## src/rtl/sv_accum_pkg.sv

```systemverilog
// Shared types and the clamp helper used by both the step counter and the result datapath.
package sv_accum_pkg;

    localparam int MAX_W = 64;

    typedef enum logic {
        ARITH_WRAP = 1'b0,
        ARITH_SAT  = 1'b1
    } arith_mode_e;

    typedef enum logic {
        DIR_UP   = 1'b0,
        DIR_DOWN = 1'b1
    } dir_e;

    // raw is an unsigned sum with headroom; result is wrapped or clamped to 'width' bits.
    function automatic logic [MAX_W-1:0] sat_add(
        input logic [MAX_W+1:0] raw,
        input int               width,
        input arith_mode_e      mode
    );
        logic [MAX_W+1:0] lim;
        lim = ((MAX_W+2)'(1) << width) - (MAX_W+2)'(1);
        if (mode == ARITH_SAT && raw > lim) begin
            return lim[MAX_W-1:0];
        end
        return raw[MAX_W-1:0] & lim[MAX_W-1:0];
    endfunction

endpackage

```

## src/rtl/sv_step_counter.sv

```systemverilog
// Programmable up/down step counter with clear, load and wrap/saturate bounds.
module sv_step_counter
    import sv_accum_pkg::*;
#(
    parameter int WIDTH  = 8,
    parameter int STEP_W = 4
) (
    input  logic              clk,
    input  logic              rst_n,
    input  logic              clr,
    input  logic              load,
    input  logic [WIDTH-1:0]  load_val,
    input  logic              adv,
    input  logic [STEP_W-1:0] step,
    input  logic              down,
    input  logic              sat,
    output logic [WIDTH-1:0]  cnt
);

    logic [WIDTH-1:0] r_cnt;
    logic [WIDTH-1:0] w_cnt_next;
    logic [WIDTH+1:0] w_up_raw;
    logic [WIDTH-1:0] w_up;
    logic [WIDTH:0]   w_dn_raw;
    arith_mode_e      w_mode;
    dir_e             w_dir;

    assign w_mode   = arith_mode_e'(sat);
    assign w_dir    = dir_e'(down);
    assign w_up_raw = (WIDTH+2)'(r_cnt) + (WIDTH+2)'(step);
    assign w_up     = WIDTH'(sat_add((MAX_W+2)'(w_up_raw), WIDTH, w_mode));
    // Top bit of the extended difference is the borrow, i.e. the count went below zero.
    assign w_dn_raw = (WIDTH+1)'(r_cnt) - (WIDTH+1)'(step);

    always_comb begin
        w_cnt_next = r_cnt;
        if (clr) begin
            w_cnt_next = '0;
        end else if (load) begin
            w_cnt_next = load_val;
        end else if (adv) begin
            if (w_dir == DIR_DOWN) begin
                if (w_mode == ARITH_SAT && w_dn_raw[WIDTH]) begin
                    w_cnt_next = '0;
                end else begin
                    w_cnt_next = w_dn_raw[WIDTH-1:0];
                end
            end else begin
                w_cnt_next = w_up;
            end
        end
    end

    always_ff @(posedge clk or negedge rst_n) begin
        if (!rst_n) begin
            r_cnt <= '0;
        end else begin
            r_cnt <= w_cnt_next;
        end
    end

    assign cnt = r_cnt;

endmodule

```

## src/rtl/sv_step_accum.sv

```systemverilog
// Handshaked accumulator: registered result = a + b + running counter, with overflow flag.
module sv_step_accum
    import sv_accum_pkg::*;
#(
    parameter int WIDTH    = 8,
    parameter int STEP_W   = 4,
    parameter int FREE_RUN = 0
) (
    input  logic              clk,
    input  logic              rst_n,
    input  logic              in_valid,
    output logic              in_ready,
    input  logic [WIDTH-1:0]  in_a,
    input  logic [WIDTH-1:0]  in_b,
    output logic              out_valid,
    input  logic              out_ready,
    output logic [WIDTH-1:0]  out_sum,
    output logic              out_ovf,
    input  logic [STEP_W-1:0] cfg_step,
    input  logic              cfg_down,
    input  logic              cfg_sat,
    input  logic              cnt_clr,
    input  logic              cnt_load,
    input  logic [WIDTH-1:0]  cnt_load_val,
    output logic [WIDTH-1:0]  cnt_val
);

    logic             r_out_valid;
    logic [WIDTH-1:0] r_out_sum;
    logic             r_out_ovf;
    logic             w_in_ready;
    logic             w_accept;
    logic             w_adv;
    logic [WIDTH-1:0] w_cnt;
    logic [WIDTH+1:0] w_raw;
    logic             w_ovf;
    logic [WIDTH-1:0] w_sum;

    assign w_in_ready = !r_out_valid || out_ready;
    assign w_accept   = in_valid && w_in_ready;
    assign w_adv      = (FREE_RUN != 0) ? 1'b1 : w_accept;

    // The counter's pre-update value feeds the sum, so clr/load never affect this result.
    assign w_raw = (WIDTH+2)'(in_a) + (WIDTH+2)'(in_b) + (WIDTH+2)'(w_cnt);
    assign w_ovf = |w_raw[WIDTH+1:WIDTH];
    assign w_sum = WIDTH'(sat_add((MAX_W+2)'(w_raw), WIDTH, arith_mode_e'(cfg_sat)));

    sv_step_counter #(
        .WIDTH  (WIDTH),
        .STEP_W (STEP_W)
    ) u_counter (
        .clk      (clk),
        .rst_n    (rst_n),
        .clr      (cnt_clr),
        .load     (cnt_load),
        .load_val (cnt_load_val),
        .adv      (w_adv),
        .step     (cfg_step),
        .down     (cfg_down),
        .sat      (cfg_sat),
        .cnt      (w_cnt)
    );

    always_ff @(posedge clk or negedge rst_n) begin
        if (!rst_n) begin
            r_out_valid <= 1'b0;
            r_out_sum   <= '0;
            r_out_ovf   <= 1'b0;
        end else if (w_accept) begin
            r_out_valid <= 1'b1;
            r_out_sum   <= w_sum;
            r_out_ovf   <= w_ovf;
        end else if (r_out_valid && out_ready) begin
            r_out_valid <= 1'b0;
        end
    end

    assign in_ready  = w_in_ready;
    assign out_valid = r_out_valid;
    assign out_sum   = r_out_sum;
    assign out_ovf   = r_out_ovf;
    assign cnt_val   = w_cnt;

endmodule

```

## config.mk

```make
export PLATFORM = ihp-sg13g2
export DESIGN_NAME = sv_step_accum
export DESIGN_NICKNAME = d
export VERILOG_FILES = /design/src/rtl/sv_accum_pkg.sv /design/src/rtl/sv_step_counter.sv /design/src/rtl/sv_step_accum.sv
export SDC_FILE = /design/constraint.sdc
export NUM_CORES = 1
export LEC_CHECK = 0
export ABC_AREA = 1
export BUFFER_PORTS_ARGS = -buffer_cell sg13g2_buf_4
export CAP_MARGIN = 15
export CORE_MARGIN = 20
export CORE_UTILIZATION = 45
export DETAILED_ROUTE_END_ITERATION = 7
export GPL_TIMING_DRIVEN = 0
export HOLD_SLACK_MARGIN = 0.15
export PLACE_DENSITY = 0.8
export SETUP_SLACK_MARGIN = 0.2
export SYNTH_ARGS = -nofsm -noshare
export SYNTH_HDL_FRONTEND = slang
export SYNTH_SLANG_ARGS = --single-unit
```

## constraint.sdc

```tcl
create_clock -name clk -period 1.74 [get_ports clk]
set_input_delay 0 -clock clk [delete_from_list [all_inputs] [get_ports clk]]
set_output_delay 0 -clock clk [all_outputs]
set_load 0.02 [all_outputs]
```

==> results of run 1 <==
cell usage after synthesis:
library cell	n
sg13g2_a21o_1	1
sg13g2_a21oi_1	24
sg13g2_a21oi_2	1
sg13g2_a22oi_1	7
sg13g2_buf_1	1
sg13g2_buf_2	1
sg13g2_dfrbpq_1	18
sg13g2_dlygate4sd1_1	1
sg13g2_inv_1	26
sg13g2_inv_2	1
sg13g2_inv_4	1
sg13g2_mux2_2	1
sg13g2_nand2_1	36
sg13g2_nand2_2	15
sg13g2_nand2b_1	11
sg13g2_nand2b_2	4
sg13g2_nand3_1	23
sg13g2_nor2_1	17
sg13g2_nor2_2	3
sg13g2_nor2b_1	8
sg13g2_nor3_1	2
sg13g2_o21ai_1	20
sg13g2_or2_1	1
sg13g2_or2_2	4
sg13g2_xnor2_1	19
sg13g2_xor2_1	8
metal layers:
metal	vias up	track usage, %
Metal1	1095	-
Metal2	879	19.7
Metal3	51	9.15
Metal4	0	0
Metal5	-	0
power groups by stage:
stage          registers (mW)  clock network (mW)  logic [mW]
6_report                0.697               0.215       0.674
3_3_place_gp            0.701                   0       0.557
2_1_floorplan           0.741                   0       0.314
3_5_place_dp            0.704                   0       0.572
5_1_grt                 0.705               0.234       0.735
4_1_cts                 0.700               0.218       0.620
registers in the layout, summed over array words and instances, names as in the netlist:
register / flops
out_sum: 8
out_valid: 1
out_ovf: 1
u_counter.cnt: 8
cells by family after synthesis:
group | synth area share (%)
compound gates | 16.3
xor+xnor | 12.7
buf+inv | 6.19
flops | 28.7
mux | 0.649
simple gates | 35.4
area by class of cell:
type,count,area share (%)
Buffer,3,0.791
Clock buffer,5,1.58
Sequential cell,18,19.3
Inverter,28,3.60
Clock inverter,2,0.237
Multi-Input combinational cell,205,44.0
Timing Repair Buffer,121,30.5
worst max path at each step:
stage / startpoint / to / slack, ns / cells after the start
finish: u_counter.cnt[1]$_DFFE_PN0P_ / u_counter.cnt[4]$_DFFE_PN0P_ / 0.17 / 17
global route: u_counter.cnt[1]$_DFFE_PN0P_ / u_counter.cnt[1]$_DFFE_PN0P_ / 0.01 / 18
CTS: u_counter.cnt[1]$_DFFE_PN0P_ / u_counter.cnt[3]$_DFFE_PN0P_ / 0.20 / 16
detailed placement: u_counter.cnt[1]$_DFFE_PN0P_ / u_counter.cnt[3]$_DFFE_PN0P_ / 0.09 / 16
global placement: u_counter.cnt[1]$_DFFE_PN0P_ / u_counter.cnt[5]$_DFFE_PN0P_ / 0.12 / 15
floorplan: u_counter.cnt[1]$_DFFE_PN0P_ / u_counter.cnt[5]$_DFFE_PN0P_ / 0.24 / 15
worst max-delay path, cell delays in order (launching register included):
cell	delay, ns
sg13g2_dfrbpq_2	0.21
sg13g2_xnor2_1	0.12
sg13g2_inv_2	0.04
sg13g2_nand3_1	0.09
sg13g2_o21ai_1	0.08
sg13g2_nand2_2	0.08
sg13g2_o21ai_1	0.07
sg13g2_nand2_2	0.08
sg13g2_o21ai_1	0.08
sg13g2_buf_1	0.11
sg13g2_buf_1	0.06
sg13g2_buf_1	0.06
sg13g2_nand2b_1	0.07
sg13g2_nand3_1	0.08
sg13g2_nor2b_1	0.09
sg13g2_nand2_1	0.04
sg13g2_nand2b_2	0.04
sg13g2_o21ai_1	0.03
what timing repair did:
action | in CTS | in global routing
resized for setup | 2 | 7
endpoints found under the hold margin | 17 | 0
setup buffers | 22 | 25
setup endpoints to repair | 16 | 17
hold buffers | 15 | 0
pin swaps | 8 | 10
==> load_flow_metrics.sql, run 1 <==
INSERT INTO impl_metrics (metric_group, metric, value, unit) VALUES
('placed_design', 'numPortBuffers', '53', ''),
('cells_and_area', 'drive_gt1_share', '25.7', '%'),
('sta', 'clock_skew', '0.00728', 'ns'),
('power', 'switchingPower', '473', 'uW'),
('critical_path', 'worstReg2RegStart', 'u_counter.cnt[1]$_DFFE_PN0P_', ''),
('power', 'power.combinational.fraction', '42.5', '%'),
('power', 'netSwitchingFraction', '29.8', '%'),
('cells_and_area', 'post_route_insts_no_fill', '382', ''),
('floorplanning', 'floorplan.initialDensity', '47.2', '%'),
('power', 'post-layout-total-power', '1.59', 'mW'),
('clock_network', 'cts.reportedPaths.clkPinSlew', '0.04', 'ns'),
('synthesis', 'mappedNetlistArea', '0.00308', 'mm2'),
('global_routing', 'antenna_found_initial', '0', ''),
('global_routing', 'grt_pass1_vias', '1902', ''),
('synthesis', 'mappedNetlistNets', '290', ''),
('placed_design', 'placedInstanceArea', '0.00389', 'mm2'),
('routing', 'highest-signal-layer', 'Metal4', ''),
('global_routing', 'first_pass_grt_wire_length', '11.9', 'mm'),
('sta', 'layout_setup_ws', '0.172', 'ns'),
('clock_network', 'cts.htree.levels', '2', ''),
('floorplanning', 'die_h', '123', 'um'),
('cells_and_area', 'most_common_library_cell_in_the_layout_ignoring_fill_and_taps', 'sg13g2_buf_4', ''),
('floorplanning', 'die_x', '123', 'um'),
('sta', 'worst-slew-pin-transition', '0.275', 'ns'),
('critical_path', 'reg2reg_setup_slack', '0.17', 'ns'),
('floorplanning', 'n_tap_cell', '0', ''),
('cells_and_area', 'multi_input_area', '0.00202', 'mm2'),
('placed_design', 'hpwlAfterDp', '5.71', 'mm'),
('sta', 'drv_fanout', '0', ''),
('sta', 'timing.slew.headroom', '89.0', '%'),
('routing', 'drt-vias-per-instance', '5.30', ''),
('routing', 'detailedRoute.firstPassIterationCount', '4', ''),
('synthesis', 'synth.area.top_cells', 'sg13g2_dfrbpq_1, sg13g2_xnor2_1, sg13g2_nand2_1', ''),
('floorplanning', 'top_level_ports', '55', ''),
('routing', 'initialDrtViolationCount', '92', ''),
('synthesis', 'ys_seq_elements', '18', ''),
('run', 'maxCapViolCount', '0', ''),
('clock_network', 'cts_tree', 'done', ''),
('placed_design', 'post-place-cells', '313', ''),
('critical_path', 'end_kind', 'flip-flop', ''),
('critical_path', 'timing_worst_setup_path_type', 'reg -> reg', ''),
('power', 'power-per-cell-area', '345', 'mW/mm2'),
('power', 'share_seq_of_total_power', '44.0', '%'),
('cells_and_area', 'mostFrequentLayoutCells', 'sg13g2_buf_4, sg13g2_buf_1, sg13g2_nand2_1', ''),
('synthesis', 'netlist-cell-type-count', '26', ''),
('clock_network', 'clock-sinks', '18', ''),
('routing', 'dr_wl_metal4', '302', 'um'),
('min_path', 'hold_path_end', 'u_counter.cnt[0]$_DFFE_PN0P_', ''),
('critical_path', 'worst-endpoint-arrival', '1.63', 'ns'),
('floorplanning', 'fp-row-count', '21', ''),
('clock_network', 'clk-insertion-delay-late', '0.19', 'ns'),
('sta', 'whs', '0.185', 'ns'),
('power', 'clk_network_pwr_share', '13.5', '%'),
('sta', 'hold_viol_final', '0', ''),
('critical_path', 'critical_path_peak_fanout', '4', ''),
('routing', 'routed_wl', '7.85', 'mm'),
('synthesis', 'seq_area_frac_synth', '28.7', '%'),
('routing', 'post-route-drc-count', '0', ''),
('cells_and_area', 'antenna_cells_inserted', '0', ''),
('global_routing', 'largest_net_degree_at_the_start_of_global_routing', '9', ''),
('outcome', 'outcome', 'finished, final reports clean', ''),
('sta', 'period_minus_slack', '1.57', 'ns'),
('synthesis', 'yosys_warning_total', '1', ''),
('critical_path', 'critical_path.startpoint_type', 'flip-flop', ''),
('cells_and_area', 'layout-area-overhead-vs-synth', '49.2', '%'),
('floorplanning', 'die_area', '0.0151', 'mm2'),
('cells_and_area', 'total_of_fill_cells_in_the_finished_design', '322', ''),
('critical_path', 'crit-reg2reg-capture', 'u_counter.cnt[4]$_DFFE_PN0P_', ''),
('synthesis', 'synthCells', '254', ''),
('sta', 'finalSetupViolCount', '0', ''),
('sta', 'finalSetupTns', '0', 'ns');
No activity file was read; power rests on OpenSTA's default activity.
==> run 2: changes to the inputs <==
- PLACE_DENSITY: 0.8 -> 0.79
- SYNTH_HIERARCHICAL: default -> 1
==> load_flow_metrics.sql, run 2 <==
INSERT INTO impl_metrics (metric_group, metric, value, unit) VALUES
('outcome', 'outcome', 'finished, final reports clean', ''),
('power', 'share_seq_of_total_power', '42.2', '%'),
('min_path', 'hp-start', 'out_ready', ''),
('critical_path', 'timing_worst_setup_path_type', 'reg -> reg', ''),
('routing', 'drt-vias-per-instance', '5.16', ''),
('cells_and_area', 'finalNetCount', '446', ''),
('placed_design', 'dp_worst_setup_slack', '0.0406', 'ns'),
('clock_network', 'cts.reportedPaths.clkPinSlew', '0.04', 'ns'),
('critical_path', 'cp_data_required_time', '1.82', 'ns'),
('clock_network', 'cts_max_path_buffers', '2', ''),
('critical_path', 'cpMostUsedCell', 'sg13g2_nand2_2', ''),
('clock_network', 'cts.htree.levels', '2', ''),
('run', 'maxCapViolCount', '0', ''),
('power', 'p_leak', '145', 'nW'),
('critical_path', 'timing.critical_path.max_delay_family', 'simple AND/OR/NAND/NOR gates', ''),
('global_routing', 'grt_pass1_vias', '1963', ''),
('sta', 'drv_fanout', '0', ''),
('synthesis', 'synth_top_area_share', '27.8', '%'),
('clock_network', 'clk-insertion-delay-late', '0.19', 'ns'),
('power', 'internal_power', '1.17', 'mW'),
('routing', 'initialDrtViolationCount', '93', ''),
('global_routing', 'globalRoutemetal4Util', '0.121', '%'),
('critical_path', 'critical_path.startpoint_type', 'flip-flop', ''),
('global_routing', 'grt.total_usage', '6.83', '%'),
('floorplanning', 'top_level_ports', '55', ''),
('sta', 'period_minus_slack', '1.63', 'ns'),
('synthesis', 'synthCells', '276', ''),
('routing', 'wl_per_cell', '19.4', 'um'),
('floorplanning', 'die_h', '124', 'um'),
('critical_path', 'startpoint', 'u_counter/cnt[0]$_DFFE_PN0P_', ''),
('synthesis', 'synth_top_area_cell', 'sg13g2_dfrbpq_1', ''),
('power', 'ir_drop', '2.88', 'mV'),
('critical_path', 'worstReg2RegStart', 'u_counter/cnt[0]$_DFFE_PN0P_', ''),
('min_path', 'worst_hold_path_type', 'in -> reg', ''),
('critical_path', 'crit_path_top_delay_cell', 'sg13g2_dfrbpq_2', ''),
('sta', 'clock_skew', '0.00237', 'ns'),
('power', 'power.combinational.fraction', '45.6', '%'),
('synthesis', 'synth.avg_cell_area', '11.5', 'um2'),
('power', 'clk_network_pwr_share', '12.2', '%'),
('global_routing', 'gr-usage-metal2', '18.9', '%'),
('synthesis', 'synth.area.top_cells', 'sg13g2_dfrbpq_1, sg13g2_nand2_1, sg13g2_a21oi_1', ''),
('floorplanning', 'fp-row-count', '21', ''),
('routing', 'detailedRoute.firstPassIterationCount', '4', ''),
('placed_design', 'numPortBuffers', '54', ''),
('sta', 'hold_viol_final', '0', ''),
('critical_path', 'critical_path_peak_fanout', '5', ''),
('routing', 'detail-route-antenna-nets', '0', ''),
('floorplanning', 'die_x', '124', 'um'),
('global_routing', 'metal3_resource_use_gr', '9.53', '%'),
('critical_path', 'cp_slowest_stage_delay', '0.20', 'ns'),
('synthesis', 'yosysMostFrequentCell', 'sg13g2_nand2_1', ''),
('sta', 'worst-slew-pin-transition', '0.236', 'ns'),
('global_routing', 'globalRoute.busiestLayer', 'Metal2', ''),
('power', 'power-per-cell-area', '354', 'mW/mm2'),
('clock_network', 'cts_tree', 'done', ''),
('synthesis', 'mappedNetlistNets', '312', ''),
('cells_and_area', 'drive_gt1_share', '26.1', '%'),
('floorplanning', 'floorplan.initialDensity', '47.9', '%'),
('floorplanning', 'n_tap_cell', '0', ''),
('synthesis', 'ys_seq_elements', '18', ''),
('sta', 'timing.slew.headroom', '90.6', '%'),
('sta', 'fin_crit_sh', '93.4', '%'),
('synthesis', 'synthFlopType', 'sg13g2_dfrbpq_1', ''),
('cells_and_area', 'layout-area-overhead-vs-synth', '51.3', '%'),
('sta', 'whs', '0.225', 'ns'),
('sta', 'finalSetupViolCount', '0', ''),
('synthesis', 'synth_commonest_cells', 'sg13g2_nand2_1, sg13g2_inv_1, sg13g2_a21oi_1, sg13g2_nand3_1, sg13g2_nand2_2', ''),
('cells_and_area', 'mostFrequentLayoutCells', 'sg13g2_nand2_1, sg13g2_buf_4, sg13g2_buf_1', ''),
('floorplanning', 'placeableCoreArea', '0.00663', 'mm2'),
('floorplanning', 'die_area', '0.0154', 'mm2'),
('synthesis', 'mappedNetlistArea', '0.00318', 'mm2'),
('clock_network', 'clk_root_buffer_cell', 'sg13g2_buf_4', ''),
('routing', 'routed_wl', '7.97', 'mm'),
('sta', 'max_clock_freq', '615', 'MHz'),
('synthesis', 'netlist-cell-type-count', '25', ''),
('power', 'netSwitchingFraction', '31.1', '%'),
('global_routing', 'grt.overflow.total', '0', ''),
('sta', 'drv_slew', '0', ''),
('cells_and_area', 'antenna_cells_inserted', '0', ''),
('clock_network', 'tritoncts.num_buffers', '5', ''),
('power', 'post-layout-total-power', '1.70', 'mW'),
('clock_network', 'clock-sinks', '18', ''),
('synthesis', 'seq_area_frac_synth', '27.8', '%'),
('sta', 'unrepaired_setup_endpoints_after_global_routing', 'yes', ''),
('critical_path', 'worstPathCellList', 'buf_2, buf_1, nand2_2, inv_1, nand2_2, nand2_2, nand2_2, nand2_2, nand2_2, nand2_2, nand3_1, nor2_2, nand3_1, nand2_2, nor2b_1, nand2_1, nand2_1, nand2_1', ''),
('sta', 'layout_setup_ws', '0.115', 'ns'),
('routing', 'post-route-drc-count', '0', ''),
('power', 'switchingPower', '529', 'uW'),
('placed_design', 'hpwlAfterDp', '5.89', 'mm'),
('critical_path', 'critical_path.n_buffers_inverters', '3', ''),
('global_routing', 'antenna_found_initial', '0', ''),
('critical_path', 'worst-endpoint-arrival', '1.70', 'ns'),
('global_routing', 'largest_net_degree_at_the_start_of_global_routing', '9', ''),
('routing', 'routed-via-count', '2115', ''),
('global_routing', 'first_pass_grt_wire_length', '12.1', 'mm'),
('synthesis', 'yosys_warning_total', '4', ''),
('critical_path', 'end_kind', 'flip-flop', ''),
('placed_design', 'final_weighted_congestion_in_routability_driven_placement', '0.520', '');
[run 2: cell types whose count changed in the layout (fill, tap and decap cells not counted), moves of 3 or more]
cell	before	now
sg13g2_nand2_2	16	20
sg13g2_a22oi_1	7	0
sg13g2_o21ai_1	20	10
sg13g2_a21oi_2	3	8
sg13g2_xnor2_1	19	16
sg13g2_inv_1	25	35
sg13g2_nor2b_1	8	11
sg13g2_nand2b_1	11	7
sg13g2_buf_2	1	4
sg13g2_dlygate4sd3_1	15	19
sg13g2_nand2_1	35	60
sg13g2_nand2b_2	4	0
[run 2: area by class of cell]
cell class / instances / area (um2)
buffer: 3 / 30.8
clock buffer: 5 / 72.6
clock inverter: 2 / 10.9
fill: 354 / 1820
inverter: 35 / 194
multi-input combinational: 220 / 2120
sequential: 18 / 887
timing repair buffer: 127 / 1490
[run 2: logic make-up after synthesis]
group / Yosys count / share of synthesized area [%]
and+or+nand+nor: 153 / 41.0
muxes: 1 / 0.628
xor gates and xnor gates: 26 / 11.9
buffers and inverters: 38 / 7.02
DFF: 18 / 27.8
AOI/OAI and AO/OA: 40 / 11.7
[run 2: worst reg2reg max path, delay by kind of cell (launching register included)]
kind	cells	stage delay [ns]
simple gates	15	1.09
buf+inv	3	0.22
flops	1	0.20
[run 2: power by group through the flow]
stage	clock, mW	combinational, mW	sequential (mW)
floorplan	0	0.350	0.765
global placement	0	0.609	0.727
detailed placement	0	0.636	0.726
CTS	0.212	0.704	0.721
global route	0.226	0.843	0.730
finish	0.209	0.776	0.718
[run 2: metal layers]
metal / wire (um) / share of wire, %
Metal3: 3080 / 39
Metal4: 412 / 5.2
Metal5: 0 / 0
Metal2: 4480 / 56
[run 2: per-stage QoR]
stage / std cells / area (um2) / setup TNS, ns / util [%]
2_1_floorplan: 276 / 3180 / 0 / -
3_3_place_gp: 330 / 3960 / 0 / 59.7
3_5_place_dp: 338 / 4020 / 0 / 60.6
4_1_cts: 388 / 4600 / 0 / 69.4
5_1_grt: 410 / 4810 / -0.130 / 72.5
6_report: 410 / 4810 / 0 / 72.5
[run 2: worst paths after layout]
| path | cells past startpoint | end | slack [ns] |
|---|---|---|---|
| min in group asynchronous | 3 | out_valid$_DFFE_PN0P_ | 0.48 |
| max reg2reg | 18 | u_counter/cnt[2]$_DFFE_PN0P_ | 0.11 |
| min | 5 | out_sum[6]$_DFFE_PN0P_ | 0.22 |
| min reg2reg | 2 | out_sum[1]$_DFFE_PN0P_ | 0.31 |
| max in group asynchronous | 4 | out_sum[7]$_DFFE_PN0P_ | 0.96 |
| max | 18 | u_counter/cnt[2]$_DFFE_PN0P_ | 0.11 |
[run 2: timing repair]
| action | 4_1_cts | 5_1_grt |
|---|---|---|
| endpoints found under the hold margin | 19 | 0 |
| endpoints found under the setup margin | 17 | 17 |
| hold buffers | 19 | 0 |
| gates resized for setup | 4 | 11 |
| gates cloned | 0 | 0 |
| setup buffers | 24 | 22 |
| pin swaps | 5 | 11 |
==> run 3: changes to the inputs <==
- CORE_MARGIN: 20 -> default
- CTS_BUF_LIST: default -> sg13g2_buf_4 sg13g2_buf_8 sg13g2_buf_16
- GPL_TIMING_DRIVEN: 0 -> default
==> load_flow_metrics.sql, run 3 (synthesis gave the netlist of run 2 again) <==
INSERT INTO impl_metrics (metric_group, metric, value, unit) VALUES
('sta', 'drv_slew', '0', ''),
('global_routing', 'grt.total_usage', '6.67', '%'),
('floorplanning', 'placeableCoreArea', '0.00663', 'mm2'),
('cells_and_area', 'finalNetCount', '430', ''),
('power', 'power-per-cell-area', '353', 'mW/mm2'),
('sta', 'finalSetupTns', '0', 'ns'),
('global_routing', 'largest_net_degree_at_the_start_of_global_routing', '9', ''),
('sta', 'max_clock_freq', '670', 'MHz'),
('critical_path', 'critical_path.n_buffers_inverters', '2', ''),
('sta', 'timing.slew.headroom', '91.4', '%'),
('routing', 'routed-via-count', '1988', ''),
('cells_and_area', 'finish.utilization', '70.7', '%'),
('critical_path', 'timing_worst_setup_path_type', 'reg -> reg', ''),
('critical_path', 'cp_slowest_stage_delay', '0.22', 'ns'),
('sta', 'worst-slew-pin-transition', '0.214', 'ns'),
('routing', 'drt-vias-per-instance', '5.05', ''),
('routing', 'routed_wl', '7.00', 'mm'),
('floorplanning', 'floorplan.initialDensity', '47.9', '%'),
('power', 'post-layout-total-power', '1.65', 'mW'),
('placed_design', 'hpwlAfterDp', '5.53', 'mm'),
('routing', 'detailedRoute.firstPassIterationCount', '4', ''),
('floorplanning', 'fp-row-count', '21', ''),
('clock_network', 'clk_root_buffer_cell', 'sg13g2_buf_4', ''),
('routing', 'initialDrtViolationCount', '104', ''),
('routing', 'detail-route-antenna-nets', '0', ''),
('floorplanning', 'n_tap_cell', '0', ''),
('sta', 'finalSetupViolCount', '0', ''),
('floorplanning', 'top_level_ports', '55', ''),
('run', 'maxCapViolCount', '0', ''),
('cells_and_area', 'mostFrequentLayoutCells', 'sg13g2_nand2_1, sg13g2_buf_4, sg13g2_buf_1', ''),
('outcome', 'outcome', 'finished, final reports clean', ''),
('critical_path', 'end_kind', 'flip-flop', ''),
('cells_and_area', 'regArea', '887', 'um2'),
('global_routing', 'grt_pass1_vias', '1841', ''),
('global_routing', 'grt.overflow.total', '0', ''),
('critical_path', 'timing.critical_path.max_delay_family', 'simple AND/OR/NAND/NOR gates', ''),
('clock_network', 'clock-sinks', '18', ''),
('sta', 'drv_fanout', '0', ''),
('critical_path', 'cpMostUsedCell', 'sg13g2_nand2_2', ''),
('clock_network', 'cts.reportedPaths.clkPinSlew', '0.04', 'ns'),
('sta', 'period_minus_slack', '1.49', 'ns'),
('cells_and_area', 'antenna_cells_inserted', '0', ''),
('sta', 'unrepaired_setup_endpoints_after_global_routing', 'yes', ''),
('routing', 'post-route-drc-count', '0', ''),
('cells_and_area', 'multi_input_area', '0.00213', 'mm2'),
('floorplanning', 'die_area', '0.0142', 'mm2'),
('sta', 'fin_crit_sh', '85.8', '%'),
('cells_and_area', 'layout-area-overhead-vs-synth', '47.5', '%'),
('critical_path', 'critical_path.startpoint_type', 'flip-flop', ''),
('global_routing', 'antenna_found_initial', '0', ''),
('critical_path', 'cp_data_required_time', '1.80', 'ns'),
('power', 'ir_drop', '3.27', 'mV'),
('cells_and_area', 'total_of_fill_cells_in_the_finished_design', '340', ''),
('power', 'p_leak', '157', 'nW'),
('critical_path', 'critical_path_peak_fanout', '7', ''),
('routing', 'wl_per_cell', '17.8', 'um'),
('floorplanning', 'die_x', '119', 'um'),
('clock_network', 'tritoncts.num_buffers', '5', ''),
('cells_and_area', 'drive_gt1_share', '27.2', '%'),
('clock_network', 'clk-insertion-delay-late', '0.18', 'ns'),
('placed_design', 'final_weighted_congestion_in_routability_driven_placement', '0.503', ''),
('min_path', 'worst_hold_path_type', 'in -> reg', ''),
('critical_path', 'worstPathCellList', 'inv_2, o21ai_1, nand3_1, o21ai_1, nand2_2, nand2_2, nand2_2, nand2_2, nand2_2, nand2_2, nand2_2, nand2_2, nand2_2, nand2_2, nand2_2, buf_8, a21oi_2', ''),
('global_routing', 'first_pass_grt_wire_length', '11.0', 'mm'),
('floorplanning', 'die_h', '119', 'um'),
('placed_design', 'numPortBuffers', '54', ''),
('clock_network', 'cts_tree', 'done', ''),
('critical_path', 'worst-endpoint-arrival', '1.55', 'ns'),
('clock_network', 'cts.htree.levels', '2', ''),
('clock_network', 'cts_max_path_buffers', '2', ''),
('sta', 'whs', '0.160', 'ns'),
('critical_path', 'crit_path_top_delay_cell', 'sg13g2_dfrbpq_2', ''),
('sta', 'hold_viol_final', '0', ''),
('critical_path', 'reg2reg_setup_slack', '0.25', 'ns'),
('sta', 'clock_skew', '0.00350', 'ns');
## run 3: metrics by stage
stage | setup slack, ns | std cells | cell area (um2)
floorplan | 0.227 | 276 | 3180
global placement | 0.222 | 338 | 4010
detailed placement | 0.113 | 338 | 4010
CTS | 0.196 | 364 | 4390
global route | 0.103 | 394 | 4680
finish | 0.248 | 394 | 4680
## run 3: timing repair
item | in CTS | in global routing
setup endpoints to repair | 13 | 17
hold buffers | 17 | 0
endpoints found under the hold margin | 20 | 0
pin swaps | 2 | 13
gates resized for setup | 1 | 16
setup buffers | 2 | 30
## run 3: layout make-up
| cell class | instances | share of cell area, % |
|---|---|---|
| Clock buffer | 5 | 1.55 |
| Clock inverter | 2 | 0.232 |
| Inverter | 35 | 4.18 |
| Multi-Input combinational cell | 220 | 45.4 |
| Sequential cell | 18 | 18.9 |
| Timing Repair Buffer | 114 | 29.7 |
## run 3: worst reg2reg max path, delay by kind of cell (launching register included)
kind | cells | stage delay [ns]
and+or+nand+nor | 12 | 0.70
AOI/OAI and AO/OA | 3 | 0.31
DFF | 1 | 0.22
buffers and inverters | 2 | 0.13
## run 3: where the power goes
part	internal [mW]	total, mW	switching [mW]
Clock	0.109	0.198	0.0889
Sequential	0.671	0.722	0.0504
Combinational	0.378	0.733	0.355
## run 3: path summary, 6_finish.rpt
path / endpoint / cells past startpoint / start
min in group asynchronous: out_sum[1]$_DFFE_PN0P_ / 2 / rst_n
hold / removal: u_counter/cnt[0]$_DFFE_PN0P_ / 5 / cfg_step[0]
max in group asynchronous: u_counter/cnt[4]$_DFFE_PN0P_ / 3 / rst_n
setup / recovery: out_sum[0]$_DFFE_PN0P_ / 17 / u_counter/cnt[0]$_DFFE_PN0P_
hold reg to reg: out_sum[4]$_DFFE_PN0P_ / 2 / out_sum[4]$_DFFE_PN0P_
setup reg to reg: out_sum[0]$_DFFE_PN0P_ / 17 / u_counter/cnt[0]$_DFFE_PN0P_
## run 3: layer usage
| layer | wire length (um) | track usage [%] | share of wire [%] | vias up |
|---|---|---|---|---|
| Metal1 | - | - | - | 1124 |
| Metal2 | 3980 | 17.7 | 57 | 820 |
| Metal3 | 2840 | 9.96 | 41 | 44 |
| Metal4 | 186 | 0 | 2.7 | 0 |
| Metal5 | 0 | 0 | 0 | - |
